[src/rtl/ham_dist_ctrl_if.sv]
// Operand/result handshake bundle for ham_dist_ctrl: producer side (A, B, mode)
// and consumer side (weight) with their valid/ready pairs, plus abort and status.
`timescale 1ns/1ps
interface ham_dist_ctrl_if #(
  parameter int N = 8,
  parameter int W = $clog2(N + 1)
);
  logic         in_valid;
  logic         in_ready;
  logic         mode;
  logic [N-1:0] A;
  logic [N-1:0] B;
  logic         clear;
  logic         out_valid;
  logic         out_ready;
  logic [W-1:0] weight;
  logic         busy;

  modport master (
    output in_valid, mode, A, B, clear, out_ready,
    input  in_ready, out_valid, weight, busy
  );

  modport slave (
    input  in_valid, mode, A, B, clear, out_ready,
    output in_ready, out_valid, weight, busy
  );
endinterface

[src/rtl/ham_dist_ctrl.sv]
// Multi-cycle Hamming weight / distance engine: a BPC-bit popcount slice is
// reused every COUNT cycle while the operand shifts right through it.
`timescale 1ns/1ps
module ham_dist_ctrl #(
  parameter int N          = 8,
  parameter int BPC        = 2,
  parameter int EARLY_EXIT = 1
) (
  input logic            clk,
  input logic            rst,
  ham_dist_ctrl_if.slave bus
);
  localparam int W      = $clog2(N + 1);
  localparam int SLICES = N / BPC;
  localparam int CW     = (SLICES > 1) ? $clog2(SLICES) : 1;

  generate
    if ((N < 2) || (BPC < 1) || ((N % BPC) != 0)) begin : g_bad_params
      $error("ham_dist_ctrl: N must be >= 2 and a multiple of BPC");
    end
  endgenerate

  typedef enum logic [1:0] {IDLE, COUNT, DONE} state_t;

  state_t         state_q, state_d;
  logic [N-1:0]   shreg_q, shreg_d;
  logic [W-1:0]   acc_q, acc_d;
  logic [W-1:0]   weight_q, weight_d;
  logic [CW-1:0]  cnt_q, cnt_d;

  logic [W-1:0]   acc_sum;
  logic [N-1:0]   shreg_nxt;
  logic           last_slice;

  function automatic logic [W-1:0] popcount_slice(input logic [BPC-1:0] s);
    logic [W-1:0] c;
    c = '0;
    for (int i = 0; i < BPC; i++) begin
      c = c + W'(s[i]);
    end
    return c;
  endfunction

  // The slice just counted is the last one either by position or, with early
  // exit, because nothing set remains above it.
  always_comb begin
    acc_sum    = acc_q + popcount_slice(shreg_q[BPC-1:0]);
    shreg_nxt  = shreg_q >> BPC;
    last_slice = (cnt_q == CW'(SLICES - 1)) ||
                 ((EARLY_EXIT != 0) && (shreg_nxt == '0));
  end

  always_comb begin
    state_d  = state_q;
    shreg_d  = shreg_q;
    acc_d    = acc_q;
    cnt_d    = cnt_q;
    weight_d = weight_q;
    unique case (state_q)
      IDLE: begin
        if (!bus.clear && bus.in_valid) begin
          shreg_d = bus.mode ? (bus.A ^ bus.B) : bus.A;
          acc_d   = '0;
          cnt_d   = '0;
          state_d = COUNT;
        end
      end
      COUNT: begin
        if (bus.clear) begin
          state_d = IDLE;
        end else begin
          acc_d   = acc_sum;
          shreg_d = shreg_nxt;
          cnt_d   = cnt_q + CW'(1);
          if (last_slice) begin
            weight_d = acc_sum;
            state_d  = DONE;
          end
        end
      end
      DONE: begin
        if (bus.clear || bus.out_ready) begin
          state_d = IDLE;
        end
      end
      default: state_d = IDLE;
    endcase
  end

  always_ff @(posedge clk or posedge rst) begin
    if (rst) begin
      state_q  <= IDLE;
      shreg_q  <= '0;
      acc_q    <= '0;
      cnt_q    <= '0;
      weight_q <= '0;
    end else begin
      state_q  <= state_d;
      shreg_q  <= shreg_d;
      acc_q    <= acc_d;
      cnt_q    <= cnt_d;
      weight_q <= weight_d;
    end
  end

  assign bus.in_ready  = (state_q == IDLE);
  assign bus.out_valid = (state_q == DONE);
  assign bus.busy      = (state_q != IDLE);
  assign bus.weight    = weight_q;
endmodule
[src/flat_wrapper.sv]
// flat-port wrapper written by rule: the top's interface ports become plain ports
module ham_dist_ctrl_flat 
#(
  parameter int N          = 8,
  parameter int BPC        = 2,
  parameter int EARLY_EXIT = 1
)
  (clk, rst, bus_in_valid, bus_mode, bus_A, bus_B, bus_clear, bus_out_ready, bus_in_ready, bus_out_valid, bus_weight, bus_busy);
  ham_dist_ctrl_if #(.N(N)) bus_i ();
  input logic clk;
  input logic rst;
  input wire logic [$bits(bus_i.in_valid)-1:0] bus_in_valid;
  input wire logic [$bits(bus_i.mode)-1:0] bus_mode;
  input wire logic [$bits(bus_i.A)-1:0] bus_A;
  input wire logic [$bits(bus_i.B)-1:0] bus_B;
  input wire logic [$bits(bus_i.clear)-1:0] bus_clear;
  input wire logic [$bits(bus_i.out_ready)-1:0] bus_out_ready;
  output wire logic [$bits(bus_i.in_ready)-1:0] bus_in_ready;
  output wire logic [$bits(bus_i.out_valid)-1:0] bus_out_valid;
  output wire logic [$bits(bus_i.weight)-1:0] bus_weight;
  output wire logic [$bits(bus_i.busy)-1:0] bus_busy;
  assign bus_i.in_valid = bus_in_valid;
  assign bus_i.mode = bus_mode;
  assign bus_i.A = bus_A;
  assign bus_i.B = bus_B;
  assign bus_i.clear = bus_clear;
  assign bus_i.out_ready = bus_out_ready;
  assign bus_in_ready = bus_i.in_ready;
  assign bus_out_valid = bus_i.out_valid;
  assign bus_weight = bus_i.weight;
  assign bus_busy = bus_i.busy;
  ham_dist_ctrl #(.N(N), .BPC(BPC), .EARLY_EXIT(EARLY_EXIT)) u_core (.clk(clk), .rst(rst), .bus(bus_i));
endmodule
[config.mk]
export PLATFORM = asap7
export DESIGN_NAME = ham_dist_ctrl_flat
export DESIGN_NICKNAME = d
export VERILOG_FILES = /design/src/rtl/ham_dist_ctrl_if.sv /design/src/rtl/ham_dist_ctrl.sv /design/src/flat_wrapper.sv
export SDC_FILE = /design/constraint.sdc
export NUM_CORES = 1
export LEC_CHECK = 0
export BUFFER_PORTS_ARGS = -buffer_cell BUFx3_ASAP7_75t_R
export CORE_ASPECT_RATIO = 0.9
export CORE_MARGIN = 1
export CORE_UTILIZATION = 50
export CORNER = BC
export DETAILED_ROUTE_END_ITERATION = 8
export GPL_TIMING_DRIVEN = 1
export MAX_ROUTING_LAYER = M5
export PLACE_DENSITY_LB_ADDON = 0.05
export SETUP_SLACK_MARGIN = 10.0
export SLEW_MARGIN = 10
export SYNTH_ARGS = -nofsm -noshare
export SYNTH_HDL_FRONTEND = slang
export SYNTH_SLANG_ARGS = --single-unit
[constraint.sdc]
# times in ps, capacitances in fF
create_clock -name clk -period 240 [get_ports clk]
set_input_delay 24 -clock clk [delete_from_list [all_inputs] [get_ports clk]]
set_output_delay 24 -clock clk [all_outputs]
set_load 5 [all_outputs]
[asap7_excerpts/config.mk]
# Some lines of asap7/config.mk
# The design's config.mk overrides what is set with ?=.
export DONT_USE_CELLS          = *x1p*_ASAP7* *xp*_ASAP7*
export DONT_USE_CELLS          += SDF* ICG*
export IO_PLACER_H             ?= M4
export IO_PLACER_V             ?= M5
export PLACE_DENSITY ?= 0.60
export MIN_ROUTING_LAYER       ?= M2
export MIN_CLK_ROUTING_LAYER   ?= M4
export MAX_ROUTING_LAYER       ?= M7
[asap7_excerpts/tech.lef]
# Some lines of asap7/lef/asap7_tech_1x_201209.lef
LAYER M2
  TYPE ROUTING ;
  DIRECTION HORIZONTAL ;
  WIDTH 0.018 ;
  PITCH 0.045 0.036 ;
END M2
LAYER M3
  TYPE ROUTING ;
  DIRECTION VERTICAL ;
  PITCH 0.036 ;
  WIDTH 0.018 ;
END M3
LAYER M4
  TYPE ROUTING ;
  DIRECTION HORIZONTAL ;
  PITCH 0.048 ;
  WIDTH 0.024 ;
END M4
LAYER M5
  TYPE ROUTING ;
  DIRECTION VERTICAL ;
  PITCH 0.048 ;
  WIDTH 0.024 ;
END M5
LAYER M6
  TYPE ROUTING ;
  DIRECTION HORIZONTAL ;
  PITCH 0.064 ;
  WIDTH 0.032 ;
END M6
LAYER M7
  TYPE ROUTING ;
  DIRECTION VERTICAL ;
  PITCH 0.064 ;
  WIDTH 0.032 ;
  TYPE ROUTING ;
  DIRECTION VERTICAL ;
END M7
# Some lines of asap7/lef/asap7sc7p5t_28_R_1x_220121a.lef
SITE asap7sc7p5t
  CLASS CORE ;
  SIZE 0.054 BY 0.270 ;
END asap7sc7p5t
[asap7_excerpts/setRC.tcl]
# Some lines of asap7/setRC.tcl
# kohm/um and fF/um, for estimates until the routed wires are extracted.
set_layer_rc -layer M2 -resistance 4.62311E-02 -capacitance 1.84542E-01
set_layer_rc -layer M3 -resistance 3.63251E-02 -capacitance 1.53955E-01
set_layer_rc -layer M4 -resistance 2.03083E-02 -capacitance 1.89434E-01
set_layer_rc -layer M5 -resistance 1.93005E-02 -capacitance 1.71593E-01
set_layer_rc -layer M6 -resistance 1.18619E-02 -capacitance 1.76146E-01
set_layer_rc -layer M7 -resistance 1.25311E-02 -capacitance 1.47030E-01
set_wire_rc -signal -resistance 3.23151E-02 -capacitance 1.73323E-01
set_wire_rc -clock -resistance 5.13971E-02 -capacitance 1.44549E-01
[asap7_excerpts/cells.lib]
/* Parts of the Liberty data used for synthesis and timing (excerpt, values as in the source).
   Cells: for some kinds of gate, the type with the most total area after synthesis of the first
   run. Some cells of the worst setup path after synthesis of the first run are included. Some of
   that path's arcs have their delay table, in full. All files have the units and conditions of the
   first. Everything else is left out. */
/* asap7/lib/NLDM/asap7sc7p5t_AO_RVT_FF_nldm_211120.lib.gz */
library (asap7sc7p5t_AO_RVT_FF_nldm_211120) {
  delay_model : table_lookup;
  capacitive_load_unit (1,ff);
  leakage_power_unit : "1pW";
  time_unit : "1ps";
  voltage_unit : "1V";
  nom_temperature : 0;
  nom_voltage : 0.77;
  operating_conditions (PVT_0P77V_0C) {
    process : 1;
    temperature : 0;
    voltage : 0.77;
  }
  cell (AOI21x1_ASAP7_75t_R) {
    area : 0.11664;
    leakage_power () {
      value : 80.7926;
    }
    pin (Y) {
      direction : output;
      function : "(!A1 * !B) + (!A2 * !B)";
      max_capacitance : 23.04;
    }
    pin (A1) {
      direction : input;
      capacitance : 1.23979;
    }
    pin (A2) {
      direction : input;
      capacitance : 1.08977;
    }
    pin (B) {
      direction : input;
      capacitance : 1.24162;
    }
  }
}
/* asap7/lib/NLDM/asap7sc7p5t_INVBUF_RVT_FF_nldm_220122.lib.gz */
library (asap7sc7p5t_INVBUF_RVT_FF_nldm_211120) {
  lu_table_template (delay_template_7x7_x1) {
    variable_1 : input_net_transition;
    variable_2 : total_output_net_capacitance;
  }
  cell (INVx1_ASAP7_75t_R) {
    area : 0.04374;
    pin (Y) {
      direction : output;
      function : "!A";
      max_capacitance : 46.08;
      timing () {
        related_pin : "A";
        timing_sense : negative_unate;
        timing_type : combinational;
        cell_rise (delay_template_7x7_x1) {
          index_1 ("5, 10, 20, 40, 80, 160, 320");
          index_2 ("0.72, 1.44, 2.88, 5.76, 11.52, 23.04, 46.08");
          values ( \
            "5.14806, 7.10554, 10.9386, 18.4988, 33.611, 63.8098, 124.057", \
            "6.61307, 8.77241, 12.5882, 20.1878, 35.2695, 65.3812, 125.717", \
            "8.68634, 11.5546, 16.0743, 23.6779, 38.7117, 68.7532, 129.057", \
            "11.5826, 15.3862, 21.4407, 30.6086, 45.8807, 76.0423, 136.01", \
            "15.5679, 20.7902, 28.861, 41.2033, 59.6935, 89.9615, 149.886", \
            "21.3729, 28.3053, 39.0587, 55.8996, 80.5968, 117.616, 178.899", \
            "30.1036, 39.2435, 53.6985, 75.924, 109.691, 159.007, 233.942" \
          );
        }
      }
    }
    pin (A) {
      direction : input;
      capacitance : 0.683716;
    }
  }
}
/* asap7/lib/NLDM/asap7sc7p5t_SIMPLE_RVT_FF_nldm_211120.lib.gz */
library (asap7sc7p5t_SIMPLE_RVT_FF_nldm_250407) {
  cell (AND2x2_ASAP7_75t_R) {
    area : 0.08748;
    cell_leakage_power : 91.3895;
    leakage_power () {
      value : 91.3895;
    }
    pin (Y) {
      direction : output;
      function : "(A * B)";
      max_capacitance : 92.16;
    }
    pin (A) {
      direction : input;
      capacitance : 0.565527;
    }
    pin (B) {
      direction : input;
      capacitance : 0.577011;
    }
  }
  cell (OR3x1_ASAP7_75t_R) {
    area : 0.08748;
    cell_leakage_power : 72.8067;
    leakage_power () {
      value : 72.8067;
    }
    pin (Y) {
      direction : output;
      function : "(A) + (B) + (C)";
      max_capacitance : 46.08;
    }
    pin (A) {
      direction : input;
      capacitance : 0.653695;
    }
    pin (B) {
      direction : input;
      capacitance : 0.613187;
    }
    pin (C) {
      direction : input;
      capacitance : 0.646268;
    }
  }
  cell (XNOR2x2_ASAP7_75t_R) {
    area : 0.16038;
    cell_leakage_power : 154.365;
    leakage_power () {
      value : 154.365;
    }
    pin (Y) {
      direction : output;
      function : "(A * B) + (!A * !B)";
      max_capacitance : 92.16;
    }
    pin (A) {
      direction : input;
      capacitance : 1.08224;
    }
    pin (B) {
      direction : input;
      capacitance : 1.01434;
    }
  }
}
/* asap7/lib/NLDM/asap7sc7p5t_SEQ_RVT_FF_nldm_220123.lib */
library (asap7sc7p5t_SEQ_RVT_FF_nldm_220123) {
  lu_table_template (delay_template_7x7) {
    variable_1 : input_net_transition;
    variable_2 : total_output_net_capacitance;
  }
  cell (DFFASRHQNx1_ASAP7_75t_R) {
    area : 0.37908;
    leakage_power () {
      value : 190.671;
    }
    pin (QN) {
      direction : output;
      function : "IQN";
      max_capacitance : 46.08;
      timing () {
        related_pin : "CLK";
        timing_sense : non_unate;
        timing_type : rising_edge;
        cell_fall (delay_template_7x7) {
          index_1 ("5, 10, 20, 40, 80, 160, 320");
          index_2 ("0.72, 1.44, 2.88, 5.76, 11.52, 23.04, 46.08");
          values ( \
            "36.5224, 40.4407, 46.7566, 56.3899, 71.9257, 99.6584, 153.253", \
            "38.0546, 41.9779, 48.2945, 57.9249, 73.4601, 101.169, 154.744", \
            "40.8568, 44.7739, 51.0991, 60.73, 76.2625, 103.966, 157.508", \
            "45.0069, 48.9207, 55.2367, 64.8754, 80.4174, 108.155, 161.747", \
            "50.5199, 54.4289, 60.7485, 70.3828, 85.9414, 113.695, 167.257", \
            "57.7569, 61.6462, 67.9493, 77.5765, 93.1119, 120.851, 174.49", \
            "66.8251, 70.6945, 76.9778, 86.5942, 102.135, 129.85, 183.41" \
          );
        }
      }
    }
    pin (CLK) {
      direction : input;
      capacitance : 0.503152;
    }
    pin (D) {
      direction : input;
      capacitance : 0.623429;
    }
    pin (RESETN) {
      direction : input;
      capacitance : 0.802909;
    }
    pin (SETN) {
      direction : input;
      capacitance : 1.16446;
    }
    ff (IQN,IQNN) {
      clear : "!SETN";
      clocked_on : "CLK";
      next_state : "!D";
      preset : "!RESETN";
    }
  }
}
# The excerpt's cells in the synthesized netlist of the first run
[synth_cells_by_type] lib_cell="DFFASRHQNx1" count=20 total_area_um2=7.582
[synth_cells_by_type] lib_cell="XNOR2x2" count=8 total_area_um2=1.283
[synth_cells_by_type] lib_cell="AND2x2" count=13 total_area_um2=1.137
[synth_cells_by_type] lib_cell="OR3x1" count=12 total_area_um2=1.050
[synth_cells_by_type] lib_cell="AOI21x1" count=7 total_area_um2=0.816
[synth_cells_by_type] lib_cell="INVx1" count=13 total_area_um2=0.569
[synth_cells_by_type] lib_cell="other types (19)" count=43 total_area_um2=4.928
[synth_cells_by_type] lib_cell="all cells" count=116 total_area_um2=17.365

# Worst setup path after synthesis of the first run, arc by arc
# Ideal clock, no wire load.
[synth_launch] path_type="register to register" launch_clk_at_ps=0.0
[synth_path_arcs] lib_cell="DFFASRHQNx1" pins="CLK->QN" edge_in_out="rise->fall" input_transition_ps=0.0 fanout=2 load_fF=1.92 arc_delay_ps=41.0 out_arrival_ps=41.0
[synth_path_arcs] lib_cell="INVx1" pins="A->Y" edge_in_out="fall->rise" input_transition_ps=21.7 fanout=1 load_fF=2.24 arc_delay_ps=14.5 out_arrival_ps=55.5
[synth_path_arcs] lib_cell="FAx1" pins="B->CON" edge_in_out="rise->fall" input_transition_ps=18.4 fanout=5 load_fF=4.64 arc_delay_ps=32.2 out_arrival_ps=87.6
[synth_path_arcs] lib_cell="OR3x1" pins="C->Y" edge_in_out="fall->fall" input_transition_ps=51.9 fanout=3 load_fF=2.72 arc_delay_ps=32.7 out_arrival_ps=120.3
[synth_path_arcs] lib_cell="AND2x2" pins="B->Y" edge_in_out="fall->fall" input_transition_ps=18.9 fanout=1 load_fF=0.61 arc_delay_ps=17.1 out_arrival_ps=137.5
[synth_path_arcs] lib_cell="OR3x1" pins="B->Y" edge_in_out="fall->fall" input_transition_ps=5.9 fanout=2 load_fF=2.48 arc_delay_ps=25.0 out_arrival_ps=162.5
[synth_path_arcs] lib_cell="OAI22x1" pins="B1->Y" edge_in_out="fall->rise" input_transition_ps=17.1 fanout=1 load_fF=0.62 arc_delay_ps=11.4 out_arrival_ps=173.9
[synth_capture] arrival_time_ps=173.9 required_ps=224.3 setup_slack_ps=50.4

==> results of run 1 <==
cell usage after synthesis:
cell / number / area [um^2]
OAI21x1: 4 / 0.4666
DFFASRHQNx1: 20 / 7.582
AND4x1: 2 / 0.2041
BUFx4f: 1 / 0.1166
BUFx6f: 2 / 0.2916
AO211x2: 1 / 0.2333
OR3x1: 12 / 1.050
XOR2x2: 1 / 0.1604
OA21x2: 3 / 0.3062
AOI22x1: 1 / 0.1458
AND3x1: 1 / 0.08748
INVx3: 1 / 0.07290
OAI22x1: 5 / 0.7290
INVx2: 1 / 0.05832
TIEHIx1: 1 / 0.04374
INVx1: 13 / 0.5686
OA211x2: 7 / 0.8165
XNOR2x2: 8 / 1.283
NOR2x1: 3 / 0.2624
AOI21x1: 7 / 0.8165
NAND2x1: 2 / 0.1750
AO21x1: 5 / 0.4374
FAx1: 1 / 0.2041
AO32x1: 1 / 0.1166
AND2x2: 13 / 1.137
stage by stage:
step	util	std cells
6_report	0.6553	205
3_5_place_dp	0.6465	201
2_1_floorplan	-	135
5_1_grt	0.6553	205
3_3_place_gp	0.6465	201
4_1_cts	0.6553	205
state kept, by name, summed over array words and instances (netlist names):
register	cells
u_core.bus.weight	4
u_core.cnt_q	2
u_core.acc_q	4
u_core.shreg_q	8
u_core.state_q	2
critical path: stages (launching register included):
cell and delay, ps:
DFFASRHQNx1 69, INVx1 18, OA211x2 41, OA211x2 38
AOI21x1 9
worst paths after layout:
path                            slack [ps]                   end                  from  depth (start not counted)
max in group asynchronous              206     u_core.state_q[0]                   rst                          2
min in group asynchronous               13       u_core.acc_q[0]                   rst                          2
worst min register to register          38  u_core.bus.weight[2]  u_core.bus.weight[2]                          1
worst max-delay path                    50     u_core.shreg_q[1]     u_core.state_q[0]                          4
worst min-delay path                     2     u_core.state_q[1]         bus_out_ready                          3
worst max register to register          50     u_core.shreg_q[1]     u_core.state_q[0]                          4
cell usage in the layout (no fill, tap or decap):
cell type    synthesis  routed
AND2x2              13      13
AND3x1               1       1
AND4x1               2       2
AO211x2              1       1
AO21x1               5       5
AO32x1               1       1
AOI21x1              7       7
AOI22x1              1       1
BUFx2                0       3
BUFx3                0      29
DFFASRHQNx1         20      20
FAx1                 1       1
INVx1               13      13
INVx2                1       1
INVx3                1       2
NAND2x1              2       2
NOR2x1               3       3
OA211x2              7       7
OA21x2               3       3
OAI21x1              4       4
OAI22x1              5       5
OR3x1               12      12
TIEHIx1              1      20
XNOR2x2              8       8
XOR2x2               1       1
per-layer routing:
metal	vias to the layer above	global-route usage
M5	0	0.02789
M2	640	0.1511
M1	471	-
M7	-	-
M3	72	0.1146
M4	20	0.01466
M6	0	-
cells by family after synthesis:
family                     count (synthesis)  synth area share
AOI/OAI and AO/OA                         34            0.2343
other                                      1          0.002519
buffers and inverters                     18           0.06381
adders and majority gates                  1           0.01175
DFF                                       20            0.4366
and+or+nand+nor                           33            0.1679
xor gates and xnor gates                   9           0.08312
power groups by stage:
stage	combinational [mW]	clock, mW	sequential (mW)
5_1_grt	0.223	0.0646	0.206
3_5_place_dp	0.215	0	0.207
6_report	0.213	0.0602	0.203
4_1_cts	0.215	0.0612	0.203
2_1_floorplan	0.173	0	0.200
3_3_place_gp	0.213	0	0.206
layout make-up:
type	count	area share
clock buffer	3	0.01004
clock inverter	1	0.003347
inverter	15	0.03213
multi-input combinational	77	0.3963
sequential	20	0.3481
tap	40	0.05355
tie	20	0.04016
timing repair buffer	29	0.1165
==> results.toml, run 1 <==
[synthesis]
netlist_area_um2 = 17.37
synth_seq_area_share = 0.4366
synth_cells = 116
ys_ff_latch = 20
avgSynthCellArea_um2 = 0.1497
ys_warn_count = 1
synth.distinct_cells = 25

[placement]
pre_cts_ws_ps = 55.61
gp_congestion = 0.5146
place_area_um2 = 21.49
io_buffers = 28
dp_hpwl_um = 236.8

[finish]
nets = 189
register_area_um2 = 7.582
fin_area_um2 = 21.78
multi_input_area_um2 = 8.631
drive_gt1_frac = 0.4121
diodes = 0
nFillCells = 173
area_growth_pct = 25.44

[cts]
cts_tree = "done"
postCtsSetupRepairBufs = 0
cts.sinks = 20
cts_hold_buf = 0
insertion_delay_ps = 34
cts_buffers = 3
htree_levels = 1
cts_resized = 0
cts_root_buffer = "BUFx2"
cts.clk_slew.worst_paths_ps = 27
clockBufferDepth = 2

[drt]
m2Wirelength_um = 114
ant_nets = 0
wl_um = 291
via_per_inst = 5.868
drc = 0
drt-initial-drc-count = 41
dr.pass1.iters = 2
m3WireLength_um = 136
vias = 1203
post_drt_wl_per_cell_um = 1.420
top_layer = "M5"
m4_length_um = 22

[setup_path]
crit_arrival_ps = 211
worstSetupEndpointType = "flop"
start_kind = "flop"
required_ps = 261
critPathKind = "flop to flop"
crit_fanout = 12

[global_route]
grt_max_degree = 21
grt_pass1_vias = 1178
grt_pass1_wl_um = 497
grt.total_usage = 0.08159
grt_overflow = 0

[floorplanning]
dieArea_um2 = 62.32
core_area_um2 = 33.24
dieWidth_um = 8.211
std_cell_rows = 20
io_pins = 29
start_util = 0.5224
die_y_um = 7.590

[timing]
slew_headroom = 0.6237
fmax_ghz = 5.268
whs_ps = 2.041
finalSetupTns_ps = 0
finalSetupViolCount = 0
rsz0062_at_grt = "false"
worst_slew_pin_slew_ps = 120.4
hold_violations = 0
finalCritPeriodShare = 0.7910
final.min_clock_period_ps = 189.8
finalClockSkew_ps = 2.923
final-max-slew-violation-count = 0
setup_ws_ps = 50.17

[power]
p_sw_mw = 0.1885
power_density_nw_per_um2 = 21870
seq_power_share = 0.426
clkPwrFrac = 0.126
ir_drop_mv = 5.776
power.leakage_nw = 11.20
internal-power_mw = 0.2877
total_power_mw = 0.4763
power_frac_comb = 0.448
switching_share = 0.3959

[run_status]
status = "finished, final reports clean"

[job]
cap_violations = 0

[worst_hold_path]
min_path_type = "input pin to flop"
(Power assumes the default switching activity.)
==> run 2, diff against run 1 <==
ABC_AREA = 1   (was not set)
clock period = 190 ps   (was 240 ps; I/O delays follow)
==> run 2 against run 1 <==
  * Utilization is 0.26 points higher
  * Non-clock buffer count grew 4
  * Count of clock-buffer cells in the layout up 1
  * Critical path depth grew 1
  * Sequential power grew 35%
  * Synthesized area is 9.3% higher
  * Combinational power increased by 120%
  * Global-route usage is 0.48 points higher
  * Sequential share of layout area decreased by 3.2 points
  * Fmax is 11% higher
==> results.toml, run 2 <==
[finish]
nets = 219
fin_area_um2 = 23.97
largest_reg_flops = 8
area_growth_pct = 26.27
final_cell_mix = "BUFx3, INVx1, OAI21x1"
final_common_cell = "BUFx3"
largest-register = "u_core.shreg_q"
drive_gt1_frac = 0.2872
diodes = 0

[timing]
final.min_clock_period_ps = 171.3
finalSetupTns_ps = 0
final-max-slew-violation-count = 0
slew_headroom = 0.6056
rsz0062_at_grt = "false"
finalSetupViolCount = 0
hold_violations = 0
worst_slew_pin_slew_ps = 126.2
finalCritPeriodShare = 0.9016
fmax_ghz = 5.838
finalClockSkew_ps = 2.885

[setup_path]
cp-endpoint = "u_core.cnt_q[0]"
crit_arrival_ps = 196
worstPathCellList = "AND2x2 -> NAND2x1 -> NAND2x2 -> INVx3 -> OA21x2"
reg2reg_slack_ps = 19
r2r_start = "u_core.state_q[1]"
required_ps = 215
cp_slowest_cell = "DFFASRHQNx1"
reg2reg_to = "u_core.cnt_q[0]"
ff2ff_path_depth = 5
critPathKind = "flop to flop"
crit_start = "u_core.state_q[1]"
cpPeakStageDelay_ps = 56
worstSetupEndpointType = "flop"
crit_fanout = 12
start_kind = "flop"

[floorplanning]
die_y_um = 7.845
start_util = 0.5210
core_area_um2 = 36.44
io_pins = 29
dieArea_um2 = 66.64
dieWidth_um = 8.494
std_cell_rows = 21

[placement]
place_area_um2 = 23.40
io_buffers = 28
gp_congestion = 0.5358
dp_hpwl_um = 257

[synthesis]
ys_async_sr_fraction = 1.000
synth_top_area_share = 0.3994
synthTopCellsByCount = "INVx1, OAI21x1, NAND2x1"
synth_seq_area_share = 0.3994
ys_warn_count = 1
synth_area_leader_cell = "DFFASRHQNx1"
synth.area.top_cells = "DFFASRHQNx1, OAI21x1, NAND2x1, INVx1, AOI21x1"
avgSynthCellArea_um2 = 0.1327
ys_ff_latch = 20
synthFlopType = "DFFASRHQNx1"
synth_cells = 143
yosysMostFrequentCell = "INVx1"
synth.distinct_cells = 24
netlist_area_um2 = 18.98

[cts]
cts_tree = "done"
htree_levels = 1
cts.sinks = 20
clockBufferDepth = 2
cts_root_buffer = "BUFx2"
postCtsSetupRepairBufs = 0
cts_buffers = 3
insertion_delay_ps = 34
cts.clk_slew.worst_paths_ps = 25

[drt]
dr.pass1.iters = 2
via_per_inst = 5.350
wl_um = 301
vias = 1268
drt-initial-drc-count = 2
ant_nets = 0
post_drt_wl_per_cell_um = 1.270
drc = 0

[power]
power.leakage_nw = 11.44
power_density_nw_per_um2 = 35160
ir_drop_mv = 9.086

[global_route]
grt_max_degree = 21
grt_overflow = 0
grt_pass1_vias = 1277
grt_pass1_wl_um = 548
grt.total_usage = 0.08641

[run_status]
status = "finished, final reports clean"

[job]
cap_violations = 0

[worst_hold_path]
min_path_type = "input pin to flop"
==> run 2: how the worst min path moves through the flow <==
| stage | depth (start not counted) | end | from |
|---|---|---|---|
| after detailed placement | 3 | u_core.state_q[1] | bus_out_ready |
| after CTS | 3 | u_core.shreg_q[4] | bus_A[4] |
| after global routing | 3 | u_core.shreg_q[4] | bus_A[4] |
| after global placement | 3 | u_core.state_q[1] | bus_out_ready |
| final | 3 | u_core.shreg_q[4] | bus_A[4] |
| after floorplan | 2 | u_core.state_q[1] | bus_clear |
==> run 2: per-layer routing <==
metal | track usage | routed length, um | up-vias | share of wire
M3 | 0.1366 | 153 | 55 | 0.51
M6 | - | 0 | 0 | 0
M7 | - | 0 | - | 0
M5 | 0.02571 | 8 | 0 | 0.027
M1 | - | - | 533 | -
M2 | 0.1368 | 111 | 672 | 0.37
M4 | 0.02448 | 28 | 8 | 0.093
==> run 2: repair_timing <==
action,CTS,global route
hold buffers,2,0
gates resized for setup,0,2
endpoints found under the hold margin,1,0
endpoints found under the setup margin,0,6
==> run 2: kinds of logic (layout without fill, tap and decap cells) <==
| group | count (synthesis) | in the layout | synth area share |
|---|---|---|---|
| flip-flops | 20 | 20 | 0.3994 |
| buffers and inverters | 32 | 65 | 0.08756 |
| AO/OA/AOI/OAI | 46 | 46 | 0.2765 |
| XOR/XNOR | 3 | 3 | 0.02535 |
| AND/OR/NAND/NOR | 40 | 40 | 0.1982 |
| adder cells (fa/ha/maj) | 1 | 1 | 0.01075 |
| other | 1 | 20 | 0.002304 |
==> run 2: power breakdown <==
part	internal (mW)	switching, mW	total (mW)
clock	0.0451	0.0486	0.0937
combinational	0.184	0.290	0.474
sequential	0.227	0.0479	0.275
total	0.456	0.386	0.843
==> run 2: final cells by class <==
type | instances | area (um^2)
Inverter | 28 | 1.283
Sequential cell | 20 | 7.582
Clock buffer | 4 | 0.3937
Tie cell | 20 | 0.8748
Multi-Input combinational cell | 90 | 9.696
Tap cell | 42 | 1.225
Timing Repair Buffer | 33 | 2.916
Fill cell | 215 | 12.47
==> run 2: metrics by stage <==
stage	hold slack, ps	instances	utilization	setup slack [ps]	total power, mW
2_1_floorplan	25.03	162	-	22.01	0.6766
3_3_place_gp	36.74	231	0.6423	18.79	0.7475
3_5_place_dp	36.62	231	0.6423	15.51	0.7555
4_1_cts	1.047	237	0.6571	13.10	0.8479
5_1_grt	0.7168	237	0.6579	14.80	0.8763
6_report	1.809	237	0.6579	18.69	0.8427
==> run 2: critical path: cells and delay by family (launching register included) <==
kind | cells | cell delay, ps
AO/OA/AOI/OAI | 1 | 22
buffers and inverters | 1 | 21
flip-flops | 1 | 56
AND/OR/NAND/NOR | 3 | 58
==> run 3, diff against run 2 <==
CORE_MARGIN = 0.5   (was 1)
PLACE_DENSITY_LB_ADDON = 0.12   (was 0.05)
clock period = 200 ps   (was 190 ps; I/O delays follow)
==> run 3 against run 2 <==
  * Register-to-register slack better by 7 ps
  * Utilization shrank 0.72 points
  * Clock power decreased by 23%
  * Global-route usage rose by 1.8 points
  * Critical path depth stayed put
  * Critical path type unchanged
  * Largest cell class unchanged
==> results.toml, run 3 (synthesis gave the netlist of run 2 again) <==
[run_status]
status = "finished, final reports clean"

[power]
power.leakage_nw = 11.12
clkPwrFrac = 0.092
ir_drop_mv = 8.852
seq_power_share = 0.335
power_frac_comb = 0.574
p_sw_mw = 0.3696
switching_share = 0.4732
total_power_mw = 0.7810
power_density_nw_per_um2 = 32950
internal-power_mw = 0.4114

[timing]
final-max-slew-violation-count = 0
final.min_clock_period_ps = 173.8
finalCritPeriodShare = 0.8692
setup_ws_ps = 26.16
hold_violations = 0
slew_headroom = 0.6145
worst_slew_pin_slew_ps = 123.3
finalSetupViolCount = 0
rsz0062_at_grt = "false"
finalSetupTns_ps = 0
finalClockSkew_ps = 3.794
fmax_ghz = 5.753

[finish]
drive_gt1_frac = 0.2784
diodes = 0
largest-register = "u_core.shreg_q"
nets = 218
nFillCells = 209
area_growth_pct = 24.89
largest_reg_flops = 8
final_cell_mix = "BUFx3, INVx1, OAI21x1"
fin_util = 0.6507
final_common_cell = "BUFx3"

[cts]
cts_buffers = 3
cts.clk_slew.worst_paths_ps = 24
htree_levels = 1
clockBufferDepth = 2
cts.sinks = 20
cts_resized = 0
cts_tree = "done"
insertion_delay_ps = 35
postCtsSetupRepairBufs = 0
cts_hold_buf = 1
cts_root_buffer = "BUFx2"

[setup_path]
reg2reg_slack_ps = 26
crit_fanout = 12
start_kind = "flop"
cp_slowest_cell = "DFFASRHQNx1"
crit_family = "simple AND/OR/NAND/NOR gates"
crit_buf_inv = 1
worstSetupEndpointType = "flop"
critPathKind = "flop to flop"
crit_arrival_ps = 198
worstPathCellList = "AND2x2 -> NAND2x1 -> NAND2x2 -> INVx2 -> OA21x2"
required_ps = 224
cpPeakStageDelay_ps = 56

[floorplanning]
io_pins = 29
core_area_um2 = 36.44
std_cell_rows = 21
start_util = 0.5210
dieWidth_um = 7.494
dieArea_um2 = 51.30
die_y_um = 6.845

[drt]
m4_length_um = 25
dr.pass1.iters = 2
drc = 0
vias = 1292
wl_um = 295
ant_nets = 0
post_drt_wl_per_cell_um = 1.250
m3WireLength_um = 148
via_per_inst = 5.475
drt-initial-drc-count = 23
m2Wirelength_um = 106

[placement]
gp_congestion = 0.4988
dp_hpwl_um = 246.9
io_buffers = 28
pre_cts_ws_ps = 29.09

[global_route]
grt_overflow = 0
grt_pass1_vias = 1383
grt_max_degree = 21
grt.total_usage = 0.1046
grt_pass1_wl_um = 544

[worst_hold_path]
min_path_type = "input pin to flop"

[job]
cap_violations = 0
==> run 3: cell types whose count changed in the layout (fill, tap and decap cells not counted), sizes merged <==
cell,previous run,this run
BUF,37,35
INV,28,29
==> run 3: final timing paths <==
check / startpoint / endpoint / depth (start not counted)
worst max-delay path: u_core.state_q[1] / u_core.cnt_q[0] / 5
worst min-delay path: bus_clear / u_core.state_q[1] / 3
worst max register to register: u_core.state_q[1] / u_core.cnt_q[0] / 5
worst min register to register: u_core.acc_q[0] / u_core.acc_q[0] / 1
max in group asynchronous: rst / u_core.shreg_q[1] / 2
min in group asynchronous: rst / u_core.shreg_q[2] / 2
==> run 3: metal layers <==
| metal | GRT usage | vias up | part of all wire |
|---|---|---|---|
| M7 | - | - | 0 |
| M6 | - | 0 | 0 |
| M5 | 0.02542 | 0 | 0.051 |
| M4 | 0.03200 | 29 | 0.085 |
| M3 | 0.1616 | 68 | 0.50 |
| M2 | 0.1747 | 664 | 0.36 |
| M1 | - | 531 | - |
==> run 3: metrics by stage <==
stage / cell area (um^2) / hold slack, ps / cells
2_1_floorplan: 19.81 / 26.03 / 162
5_1_grt: 23.71 / 0.5746 / 236
6_report: 23.71 / 1.733 / 236
4_1_cts: 23.71 / 0.6439 / 236
3_3_place_gp: 23.34 / 37.36 / 231
3_5_place_dp: 23.34 / 38.02 / 231
==> run 3: layout make-up <==
class                   instances  area, um^2  area share
inverters                      28       1.254     0.05289
well taps                      42       1.225     0.05166
multi-input cells              90       9.696      0.4090
flip-flops and latches         20       7.582      0.3198
tie cells                      20      0.8748     0.03690
repair buffers                 32       2.785      0.1175
clock inverters                 1     0.07290    0.003075
clock buffers                   3      0.2187    0.009225
==> run 3: worst reg2reg max path, stage delays in order (launching register included) <==
cell and delay, ps:
DFFASRHQNx1 56, AND2x2 25, NAND2x1 16, NAND2x2 15, INVx2 27, OA21x2 25
==> run 3: power groups by stage <==
stage | logic [mW] | clock network (mW) | registers [mW]
2_1_floorplan | 0.380 | 0 | 0.262
3_3_place_gp | 0.444 | 0 | 0.266
3_5_place_dp | 0.449 | 0 | 0.267
4_1_cts | 0.451 | 0.0742 | 0.262
5_1_grt | 0.471 | 0.0767 | 0.265
6_report | 0.448 | 0.0717 | 0.261
